File: src/rtl/uart_pkg.sv
`default_nettype none
// +----------------------------------------------------------------------------+
// | Module   : uart_pkg                                                        |
// | Brief    : Shared UART types: transmitter FSM states and parity modes.     |
// | Revision : 1.0                                                             |
// +----------------------------------------------------------------------------+
package uart_pkg;

    typedef enum logic [2:0] {
        ST_IDLE   = 3'd0,
        ST_START  = 3'd1,
        ST_DATA   = 3'd2,
        ST_PARITY = 3'd3,
        ST_STOP1  = 3'd4,
        ST_STOP2  = 3'd5
    } uart_state_t;

    typedef logic [1:0] parity_mode_t;

    localparam parity_mode_t PARITY_NONE = 2'd0;
    localparam parity_mode_t PARITY_EVEN = 2'd1;
    localparam parity_mode_t PARITY_ODD  = 2'd2;
    localparam parity_mode_t PARITY_MARK = 2'd3;

    // data_xor is the XOR-reduction of the character's data bits
    function automatic logic parity_bit(input parity_mode_t mode, input logic data_xor);
        logic bit_v;
        case (mode)
            PARITY_EVEN: bit_v = data_xor;
            PARITY_ODD:  bit_v = ~data_xor;
            PARITY_MARK: bit_v = 1'b1;
            default:     bit_v = 1'b0;
        endcase
        return bit_v;
    endfunction

endpackage
`default_nettype wire

File: src/rtl/uart_tx_fifo.sv
`default_nettype none
// +----------------------------------------------------------------------------+
// | Module   : uart_tx_fifo                                                    |
// | Brief    : Power-of-two transmit buffer with occupancy count.              |
// | Revision : 1.0                                                             |
// +----------------------------------------------------------------------------+
module uart_tx_fifo #(
    parameter int DATA_W     = 8,
    parameter int FIFO_DEPTH = 4
) (
    input  logic                          CLK,
    input  logic                          RESET_N,
    input  logic                          PUSH,
    input  logic [DATA_W-1:0]             PUSH_DATA,
    input  logic                          POP,
    output logic [DATA_W-1:0]             POP_DATA,
    output logic                          FULL,
    output logic                          EMPTY,
    output logic [$clog2(FIFO_DEPTH):0]   LEVEL
);

    localparam int c_AW = $clog2(FIFO_DEPTH);

    logic [DATA_W-1:0] r_mem [FIFO_DEPTH];
    logic [c_AW-1:0]   r_wr_ptr;
    logic [c_AW-1:0]   r_rd_ptr;
    logic [c_AW:0]     r_level;
    logic              w_push;
    logic              w_pop;

    assign w_push   = PUSH && !FULL;
    assign w_pop    = POP && !EMPTY;
    assign FULL     = (r_level == (c_AW+1)'(FIFO_DEPTH));
    assign EMPTY    = (r_level == '0);
    assign LEVEL    = r_level;
    assign POP_DATA = r_mem[r_rd_ptr];

    always_ff @(posedge CLK) begin
        if (w_push) begin
            r_mem[r_wr_ptr] <= PUSH_DATA;
        end
    end

    // Pointers wrap naturally because the depth is a power of two
    always_ff @(posedge CLK) begin
        if (!RESET_N) begin
            r_wr_ptr <= '0;
            r_rd_ptr <= '0;
            r_level  <= '0;
        end else begin
            if (w_push) r_wr_ptr <= r_wr_ptr + 1'b1;
            if (w_pop)  r_rd_ptr <= r_rd_ptr + 1'b1;
            case ({w_push, w_pop})
                2'b10:   r_level <= r_level + 1'b1;
                2'b01:   r_level <= r_level - 1'b1;
                default: r_level <= r_level;
            endcase
        end
    end

endmodule
`default_nettype wire

File: src/rtl/uart_tx_buf.sv
`default_nettype none
// +----------------------------------------------------------------------------+
// | Module   : uart_tx_buf                                                     |
// | Brief    : Buffered UART transmitter; UART_TX_BUF_FIFO_EN selects a        |
// |            FIFO_DEPTH-entry FIFO, otherwise a single holding register.     |
// | Revision : 1.0                                                             |
// +----------------------------------------------------------------------------+
module uart_tx_buf
    import uart_pkg::*;
#(
    parameter int DATA_W     = 8,
    parameter int DIV_W      = 16,
    parameter int FIFO_DEPTH = 4
) (
    input  logic                          CLK,
    input  logic                          RESET_N,
    input  logic [DIV_W-1:0]              DIVISOR,
    input  logic [1:0]                    PARITY_MODE,
    input  logic                          STOP2,
    input  logic [DATA_W-1:0]             DATA,
    input  logic                          VALID,
    output logic                          READY,
    output logic [$clog2(FIFO_DEPTH):0]   LEVEL,
    output logic                          BUSY,
    output logic                          TX
);

    localparam int c_LVL_W = $clog2(FIFO_DEPTH) + 1;

    logic                w_push;
    logic                w_pop;
    logic                w_full;
    logic                w_empty;
    logic [DATA_W-1:0]   w_pop_data;
    logic [c_LVL_W-1:0]  w_level;

    uart_state_t         r_state;
    uart_state_t         w_state_nxt;
    logic [DIV_W-1:0]    r_cnt;
    logic [DIV_W-1:0]    r_div;
    logic [DIV_W-1:0]    r_bit_idx;
    parity_mode_t        r_mode;
    logic                r_stop2;
    logic                r_par;
    logic                r_tx;
    logic [DATA_W-1:0]   r_shift;
    logic [DIV_W-1:0]    w_div_eff;
    logic                w_bit_end;
    logic                w_last_bit;
    logic                w_frame_end;
    logic                w_tx_nxt;

    assign w_push = VALID && !w_full;
    assign READY  = !w_full;
    assign LEVEL  = w_level;
    assign BUSY   = (r_state != ST_IDLE) || !w_empty;
    assign TX     = r_tx;

`ifdef UART_TX_BUF_FIFO_EN
    uart_tx_fifo #(
        .DATA_W     (DATA_W),
        .FIFO_DEPTH (FIFO_DEPTH)
    ) u_fifo (
        .CLK       (CLK),
        .RESET_N   (RESET_N),
        .PUSH      (w_push),
        .PUSH_DATA (DATA),
        .POP       (w_pop),
        .POP_DATA  (w_pop_data),
        .FULL      (w_full),
        .EMPTY     (w_empty),
        .LEVEL     (w_level)
    );
`else
    logic                r_hold_valid;
    logic [DATA_W-1:0]   r_hold_data;

    assign w_full     = r_hold_valid;
    assign w_empty    = !r_hold_valid;
    assign w_pop_data = r_hold_data;
    assign w_level    = c_LVL_W'(r_hold_valid);

    always_ff @(posedge CLK) begin
        if (!RESET_N) begin
            r_hold_valid <= 1'b0;
            r_hold_data  <= '0;
        end else if (w_push) begin
            r_hold_valid <= 1'b1;
            r_hold_data  <= DATA;
        end else if (w_pop) begin
            r_hold_valid <= 1'b0;
        end
    end
`endif

    assign w_div_eff  = (DIVISOR < DIV_W'(2)) ? DIV_W'(2) : DIVISOR;
    assign w_bit_end  = (r_cnt == '0);
    assign w_last_bit = (r_bit_idx == DIV_W'(DATA_W - 1));

    always_comb begin
        w_state_nxt = r_state;
        w_pop       = 1'b0;
        w_frame_end = 1'b0;
        w_tx_nxt    = 1'b1;
        case (r_state)
            ST_IDLE: begin
                if (!w_empty) begin
                    w_state_nxt = ST_START;
                    w_pop       = 1'b1;
                end
            end
            ST_START: begin
                w_tx_nxt = 1'b0;
                if (w_bit_end) w_state_nxt = ST_DATA;
            end
            ST_DATA: begin
                w_tx_nxt = r_shift[0];
                if (w_bit_end && w_last_bit) begin
                    w_state_nxt = (r_mode != PARITY_NONE) ? ST_PARITY : ST_STOP1;
                end
            end
            ST_PARITY: begin
                w_tx_nxt = r_par;
                if (w_bit_end) w_state_nxt = ST_STOP1;
            end
            ST_STOP1: begin
                if (w_bit_end) begin
                    if (r_stop2) w_state_nxt = ST_STOP2;
                    else         w_frame_end = 1'b1;
                end
            end
            ST_STOP2: begin
                if (w_bit_end) w_frame_end = 1'b1;
            end
            default: w_state_nxt = ST_IDLE;
        endcase
        // Chain straight into the next start bit when a character is waiting
        if (w_frame_end) begin
            if (!w_empty) begin
                w_state_nxt = ST_START;
                w_pop       = 1'b1;
            end else begin
                w_state_nxt = ST_IDLE;
            end
        end
    end

    always_ff @(posedge CLK) begin
        if (!RESET_N) begin
            r_state   <= ST_IDLE;
            r_tx      <= 1'b1;
            r_cnt     <= '0;
            r_div     <= DIV_W'(2);
            r_bit_idx <= '0;
            r_mode    <= PARITY_NONE;
            r_stop2   <= 1'b0;
            r_par     <= 1'b0;
            r_shift   <= '0;
        end else begin
            r_state <= w_state_nxt;
            r_tx    <= w_tx_nxt;
            if (w_pop) begin
                // Frame configuration is frozen here for the whole character
                r_div     <= w_div_eff;
                r_mode    <= PARITY_MODE;
                r_stop2   <= STOP2;
                r_par     <= parity_bit(PARITY_MODE, ^w_pop_data);
                r_shift   <= w_pop_data;
                r_cnt     <= w_div_eff - 1'b1;
                r_bit_idx <= '0;
            end else if (r_state != ST_IDLE) begin
                if (w_bit_end) begin
                    r_cnt <= r_div - 1'b1;
                    if (r_state == ST_DATA) begin
                        r_shift   <= r_shift >> 1;
                        r_bit_idx <= r_bit_idx + 1'b1;
                    end
                end else begin
                    r_cnt <= r_cnt - 1'b1;
                end
            end
        end
    end

endmodule
`default_nettype wire
File: config.mk
export PLATFORM = ihp-sg13g2
export DESIGN_NAME = uart_tx_buf
export DESIGN_NICKNAME = d
export VERILOG_FILES = /design/src/rtl/uart_pkg.sv /design/src/rtl/uart_tx_fifo.sv /design/src/rtl/uart_tx_buf.sv
export SDC_FILE = /design/constraint.sdc
export NUM_CORES = 1
export LEC_CHECK = 0
export BUFFER_PORTS_ARGS = -buffer_cell sg13g2_buf_4
export CAP_MARGIN = 20
export CORE_UTILIZATION = 50
export DETAILED_ROUTE_END_ITERATION = 12
export GPL_TIMING_DRIVEN = 0
export PLACE_DENSITY_LB_ADDON = 0.08
export SYNTH_ARGS = -nofsm -noshare
export SYNTH_HDL_FRONTEND = slang
export SYNTH_SLANG_ARGS = --single-unit
File: constraint.sdc
create_clock -name CLK -period 2.4 [get_ports CLK]
set_clock_uncertainty 0.2 [all_clocks]
set_input_delay 0.24 -clock CLK [delete_from_list [all_inputs] [get_ports CLK]]
set_output_delay 0.24 -clock CLK [all_outputs]
set_load 0.02 [all_outputs]
==> flow_metrics.tcl, run 1 <==
set metrics [dict create \
    status "finished with violations" \
    failed_checks "max-fanout violations" \
    cts_num_sinks 73 \
    crit_arrival_ps 2290 \
    setup_ws_ps 111 \
    port_buffers 32 \
    grt_pass1_wl_microns 26300 \
    synth-seq-cells 73 \
    synthTopCellsByArea "dfrbpq_1 (45%), a21oi_1 (7.0%), nand2_1 (6.3%)" \
    cp-start-kind "register" \
    critPathTopFamily "buffers and inverters" \
    antenna_found_initial 0 \
    start_util_pct 52.2 \
    grt_max_degree 17 \
    numCtsBuffers 17 \
    place_area_sq_mm 0.00913 \
    p_per_area_mw_per_mm2 341 \
    cp_max_fo 8 \
    n_tap_cell 0 \
    path_common_cell "buf_2" \
    slew_headroom_pct 85.9 \
    final_nets 748 \
    dr.pass1.iters 5 \
    avgSynthCellArea_sq_um 15.3 \
    cpPeakStageDelay_ps 190 \
    fin_crit_ps 2290 \
    post-route-period-util_pct 95.4 \
    drtAntennaViolNets 0 \
    cts_tree "done" \
    num_io_pins 36 \
    drv_fanout 1 \
    crit_type "reg -> reg" \
    drtIter0Drc 239 \
    viasPerCell 5.67 \
    cp_num_buf_inv 8 \
    post-place-ws_ps -320 \
    hp-class "in -> reg" \
    internal_power_uw 2670 \
    clkLatencyLatePin_ps 330 \
    p_leak_uw 0.373 \
    power_frac_seq_pct 52.9 \
    synth_flop_cell "dfrbpq_1" \
    hpwlAfterDp_microns 12300 \
    via_count 4103 \
    rows 32 \
    area_growth_pct 29.6 \
    core_area_sq_mm 0.0152 \
    rr_worst_depth 16 \
    max_clock_freq_mhz 437 \
    yosysWarnings 1 \
    h-tree-depth 4 \
    fin_hold_ws_ps 29.6 \
    dp_cells 654 \
    syn_area_sq_mm 0.00791 \
    grt_pass1_vias 4107 \
    p_sw_uw 824 \
    worstPathCellList "buf_8 > buf_2 > nor2b_1 > buf_2 > buf_2 > buf_2 > buf_1 > nor3_2 > a22oi_1 > a22oi_1 > nand4_1 > buf_4 > buf_4 > nor4_2 > xnor2_1 > a21oi_1" \
    die_h_microns 161 \
    stdcell_count 723 \
    irDropWorstVdd_v 0.00652 \
    die_area_sq_mm 0.0258 \
    synth.largest_area_cell "dfrbpq_1" \
    wl_per_cell_microns 22.6 \
    holdPathEnd "r_div[1]$_SDFFE_PN1P_" \
    yosysUniqueCellTypes 34 \
    overflow 0 \
    r2r_start "r_state[0]$_SDFFE_PN0P_" \
    rsz0062_at_grt "true" \
    place.gp.congestion 0.500 \
    cts-root-buf "buf_4" \
    seq_area_frac_synth_pct 45.2 \
    worstReg2RegEnd "r_cnt[15]$_SDFFE_PN0P_" \
    antenna_cells 0 \
    regArea_sq_mm 0.00358 \
    synth_most_common_cell "dfrbpq_1" \
    min_from "DIVISOR[1]" \
    syn_inst 517 \
    synth_top_cell_area_share_pct 45.2 \
    track_usage_pct 8.76 \
    setup_viol 0 \
    whs_path_depth 4 \
    reg2reg_slack_ps 110 \
    drv_cap 0 \
    routed_wirelength_microns 16400 \
    final_hold_viol_count 0 \
    clkSlewWorstSetupHoldPaths_ps 40 \
    power_frac_clock_pct 24.4 \
    swShare_pct 23.5 \
    fill_cells 752 \
    drc 0 \
    layout-drive-gt1-share_pct 14.0 \
    tightest_slew_ps 353 \
    final_cell_area_sq_mm 0.0102 \
    multi_input_area_sq_mm 0.00369 \
    crit_path_end_kind "register" \
    cts_max_path_buffers 2 \
    die_w_microns 161 \
    netlist_top_cells_count "dfrbpq_1 (73), nand2_1 (69), a21oi_1 (61)" \
    postLayoutCoreUtil_pct 67.6 \
    critPathRequiredTime_ps 2400 \
    comb_power_share_pct 22.7 \
    cpMaxStageDelayCell "dfrbpq_1" \
    final_max_slew_viol_count 0 \
]
[routing by layer]
layer	wire length, microns	GRT usage (%)
Metal3	7070	13.6
Metal2	8510	22.5
Metal5	0	0
Metal4	794	0
[flip-flops by register name, indices dropped and copies added, names as in the netlist]
| signal | flops |
|---|---|
| r_bit_idx | 16 |
| r_stop2 | 1 |
| r_cnt | 16 |
| r_hold_data | 8 |
| TX | 1 |
| r_shift | 8 |
| r_hold_valid | 1 |
| r_mode | 2 |
| r_state | 3 |
| r_par | 1 |
| r_div | 16 |
[how the worst max path moves through the flow]
stage / from / end / cells past startpoint
floorplan: r_cnt[0]$_SDFFE_PN0P_ / r_cnt[15]$_SDFFE_PN0P_ / 11
global placement: r_cnt[12]$_SDFFE_PN0P_ / r_cnt[15]$_SDFFE_PN0P_ / 11
detailed placement: r_cnt[12]$_SDFFE_PN0P_ / r_cnt[15]$_SDFFE_PN0P_ / 14
CTS: r_cnt[15]$_SDFFE_PN0P_ / r_cnt[14]$_SDFFE_PN0P_ / 15
global route: r_state[1]$_SDFFE_PN0P_ / r_cnt[15]$_SDFFE_PN0P_ / 16
finish: r_state[0]$_SDFFE_PN0P_ / r_cnt[15]$_SDFFE_PN0P_ / 16
[worst reg2reg max path: stages (launching register included)]
cell,delay [ps]
dfrbpq_1,190
buf_8,70
buf_2,110
nor2b_1,50
buf_2,80
buf_2,120
buf_2,100
buf_1,170
nor3_2,130
a22oi_1,100
a22oi_1,120
nand4_1,130
buf_4,120
buf_4,100
nor4_2,160
xnor2_1,120
a21oi_1,80
[power groups by stage]
stage                     logic, uW  registers [uW]  clock network, uW
after floorplan                 499            1840                  0
after global placement          642            1860                  0
after detailed placement        683            1870                  0
after CTS                       734            1850                867
after global routing            871            1860                925
final                           794            1850                853
[cells in the final DEF (no fill, tap or decap), drive strengths merged, types with 4 or more instances in the layout]
cell,Yosys,layout
buf,40,138
a21o,21,21
xnor2,24,24
mux2,4,4
nand2,69,69
nand2b,13,13
a221oi,5,5
xor2,9,9
o21ai,41,41
dlygate4sd3,0,28
or2,4,4
nor2,32,32
nand3,11,11
nand3b,5,5
dfrbpq,73,73
a22oi,18,18
nor4,11,11
nor3,20,20
nand4,7,7
a21oi,61,61
and2,6,6
tiehi,1,73
inv,35,42
[stage by stage]
| step | power [uW] | setup TNS, ps |
|---|---|---|
| after global placement | 2510 | 0 |
| after floorplan | 2340 | 0 |
| after detailed placement | 2550 | -3010 |
| after global routing | 3660 | -83.3 |
| final | 3500 | 0 |
| after CTS | 3450 | 0 |
[cells by family (layout without fill, tap and decap cells)]
group                  Yosys count  in the layout  share of synthesized area [%]
multiplexers                     4              4                          0.941
XOR/XNOR                        33             33                           6.06
buffers and inverters           75            208                           8.15
flip-flops                      73             73                           45.2
other                            2             75                          0.184
AO/OA/AOI/OAI                  146            146                           18.5
AND/OR/NAND/NOR                184            184                           21.0
[layout make-up]
| type | instances | share of cell area [%] |
|---|---|---|
| sequential | 73 | 34.9 |
| multi-input combinational | 367 | 36.0 |
| inverter | 35 | 1.86 |
| clock buffer | 17 | 3.83 |
| clock inverter | 7 | 0.372 |
| tie | 75 | 5.31 |
| buffer | 40 | 4.43 |
| timing repair buffer | 109 | 13.2 |
[repair_timing]
item / CTS / global route
setup endpoints to repair: 32 / 26
hold endpoints to repair: 28 / 0
pin swaps: 7 / 7
hold buffers: 28 / 0
gates resized for setup: 12 / 17
setup buffers: 7 / 10
(Power assumes the default switching activity.)
==> run 2, diff against run 1 <==
--- a/config.mk
+++ b/config.mk
@@ -7,6 +7,7 @@
 export LEC_CHECK = 0
 export BUFFER_PORTS_ARGS = -buffer_cell sg13g2_buf_4
 export CAP_MARGIN = 20
+export CORE_MARGIN = 22
 export CORE_UTILIZATION = 50
 export DETAILED_ROUTE_END_ITERATION = 12
 export GPL_TIMING_DRIVEN = 0
==> flow_metrics.tcl, run 2 (synthesis results as in run 1) <==
set metrics [dict create \
    status "finished with violations" \
    failed_checks "max-fanout violations" \
    cp_max_fo 8 \
    metal4_length_microns 969 \
    worstReg2RegEnd "r_cnt[15]$_SDFFE_PN0P_" \
    power_frac_seq_pct 53.5 \
    drtAntennaViolNets 0 \
    slew_headroom_pct 86.7 \
    fin_crit_ps 2310 \
    worstPathCellList "buf_8 > buf_2 > nand3b_1 > buf_4 > buf_2 > buf_2 > buf_2 > nor3_2 > a22oi_1 > a22oi_1 > nand4_1 > buf_4 > buf_4 > nor4_2 > xnor2_1 > a21oi_1" \
    rows 33 \
    p_per_area_mw_per_mm2 340 \
    cp-start-kind "register" \
    fill_cells 812 \
    drc 0 \
    p_sw_uw 802 \
    wl_per_cell_microns 23.2 \
    track_usage_pct 8.21 \
    die_h_microns 170 \
    wl_metal2_microns 8210 \
    drv_cap 0 \
    rsz0062_at_grt "false" \
    wl_metal3_microns 7450 \
    whs_path_depth 4 \
    irDropWorstVdd_v 0.0110 \
    port_buffers 32 \
    cts_num_sinks 73 \
    internal_power_uw 2650 \
    area_growth_pct 28.6 \
    holdPathEnd "r_div[1]$_SDFFE_PN1P_" \
    place_area_sq_mm 0.00913 \
    die_w_microns 170 \
    rr_worst_depth 16 \
    crit_type "reg -> reg" \
    hpwlAfterDp_microns 12800 \
    cp_num_buf_inv 8 \
    drv_fanout 1 \
    clkLatencyLatePin_ps 330 \
    r2r_start "r_state[2]$_SDFFE_PN0P_" \
    num_io_pins 36 \
    final_cell_area_sq_mm 0.0102 \
    regArea_sq_mm 0.00358 \
    numCtsBuffers 17 \
    setup-tns-final_ps 0 \
    n_tap_cell 0 \
    grt_pass1_wl_microns 26900 \
    cts_tree "done" \
    power_frac_clock_pct 24.3 \
    crit_arrival_ps 2310 \
    grt_max_degree 17 \
    largestRegisters "r_bit_idx x16, r_cnt x16, r_div x16" \
    die_area_sq_mm 0.0288 \
    antenna_found_initial 0 \
    routed_wirelength_microns 16700 \
    via_count 4100 \
    final_max_slew_viol_count 0 \
    multi_input_area_sq_mm 0.00368 \
    drtIter0Drc 213 \
    setup_viol 0 \
    p_leak_uw 0.401 \
    mostFrequentLayoutCell "tiehi" \
    layout-drive-gt1-share_pct 13.2 \
    swShare_pct 23.2 \
    start_util_pct 50.6 \
    path_common_cell "buf_2" \
    tightest_slew_ps 334 \
    core_area_sq_mm 0.0156 \
    final_nets 742 \
    min_from "DIVISOR[1]" \
    max_clock_freq_mhz 433 \
    h-tree-depth 4 \
    mostFrequentLayoutCells "tiehi (73), dfrbpq_1 (72), nand2_1 (69), a21oi_1 (61), buf_1 (52)" \
    critPathTopFamily "buffers and inverters" \
    overflow 0 \
    post-route-period-util_pct 96.3 \
    cpMaxStageDelayCell "dfrbpq_1" \
    cts-root-buf "buf_4" \
    cpPeakStageDelay_ps 190 \
    clkSlewWorstSetupHoldPaths_ps 30 \
    hp-class "in -> reg" \
    crit_path_end_kind "register" \
    dr.pass1.iters 4 \
    place.gp.congestion 0.516 \
    reg2reg_slack_ps 90 \
    cts_max_path_buffers 2 \
    viasPerCell 5.72 \
    grt_pass1_vias 4303 \
    comb_power_share_pct 22.2 \
    critPathRequiredTime_ps 2400 \
    antenna_cells 0 \
    final_hold_viol_count 0 \
]
==> run 2: changes by cell type in the layout (fill, tap and decap cells not counted), moves of 2 or more <==
cell,delta
buf_2,-2
buf_1,-4
buf_8,-2
buf_4,+2
==> run 2: final cells by class <==
class	count	share of cell area (%)
Sequential cell	73	35.2
Timing Repair Buffer	103	12.7
Buffer	40	4.46
Clock inverter	7	0.375
Inverter	35	1.87
Clock buffer	17	3.86
Multi-Input combinational cell	367	36.2
Tie cell	75	5.36
==> run 2: worst max-delay path by stage <==
stage                             from                endpoint  slack [ps]  cells after the start
2_1_floorplan    r_cnt[0]$_SDFFE_PN0P_  r_cnt[15]$_SDFFE_PN0P_         620                     11
3_3_place_gp    r_cnt[12]$_SDFFE_PN0P_  r_cnt[15]$_SDFFE_PN0P_         380                     11
3_5_place_dp    r_cnt[13]$_SDFFE_PN0P_  r_cnt[15]$_SDFFE_PN0P_        -320                     14
4_1_cts        r_state[0]$_SDFFE_PN0P_  r_cnt[15]$_SDFFE_PN0P_           3                     16
5_1_grt         r_cnt[13]$_SDFFE_PN0P_  r_cnt[14]$_SDFFE_PN0P_           3                     15
6_report       r_state[2]$_SDFFE_PN0P_  r_cnt[15]$_SDFFE_PN0P_          90                     16
==> run 2: timing repair <==
| item | in CTS | in global routing |
|---|---|---|
| gates resized for setup | 10 | 11 |
| endpoints found under the hold margin | 29 | 0 |
| hold buffers | 28 | 0 |
| gates cloned | 0 | 0 |
| pin swaps | 8 | 9 |
| setup endpoints to repair | 27 | 27 |
| setup buffers | 7 | 4 |
==> run 2: metal layers <==
| layer | track usage [%] | up-vias | share of wire, % |
|---|---|---|---|
| Metal1 | - | 2139 | - |
| Metal2 | 20.0 | 1831 | 49 |
| Metal3 | 13.5 | 127 | 45 |
| Metal4 | 0.142 | 3 | 5.8 |
| Metal5 | 0 | - | 0.13 |
==> run 2: power groups by stage <==
stage                     Combinational (uW)  Sequential, uW  Clock [uW]
final                                    768            1850         840
after global routing                     839            1860         908
after global placement                   651            1860           0
after floorplan                          499            1840           0
after detailed placement                 691            1860           0
after CTS                                740            1850         867
==> run 2: per-stage QoR <==
stage	total power [uW]	hold WS, ps	setup WS, ps	cells	util, %
3_3_place_gp	2510	82.5	378	622	56.9
3_5_place_dp	2550	86.7	-324	654	58.4
2_1_floorplan	2340	72.8	618	590	-
4_1_cts	3460	5.48	3.34	713	64.6
5_1_grt	3600	18.6	3.24	717	65.0
6_report	3460	29.6	87.9	717	65.0
==> run 2: worst reg2reg max path: cells and delay by family (launching register included) <==
kind	cells	stage delay, ps
buffers and inverters	8	860
AND/OR/NAND/NOR	4	530
AO/OA/AOI/OAI	3	280
flip-flops	1	190
XOR/XNOR	1	140
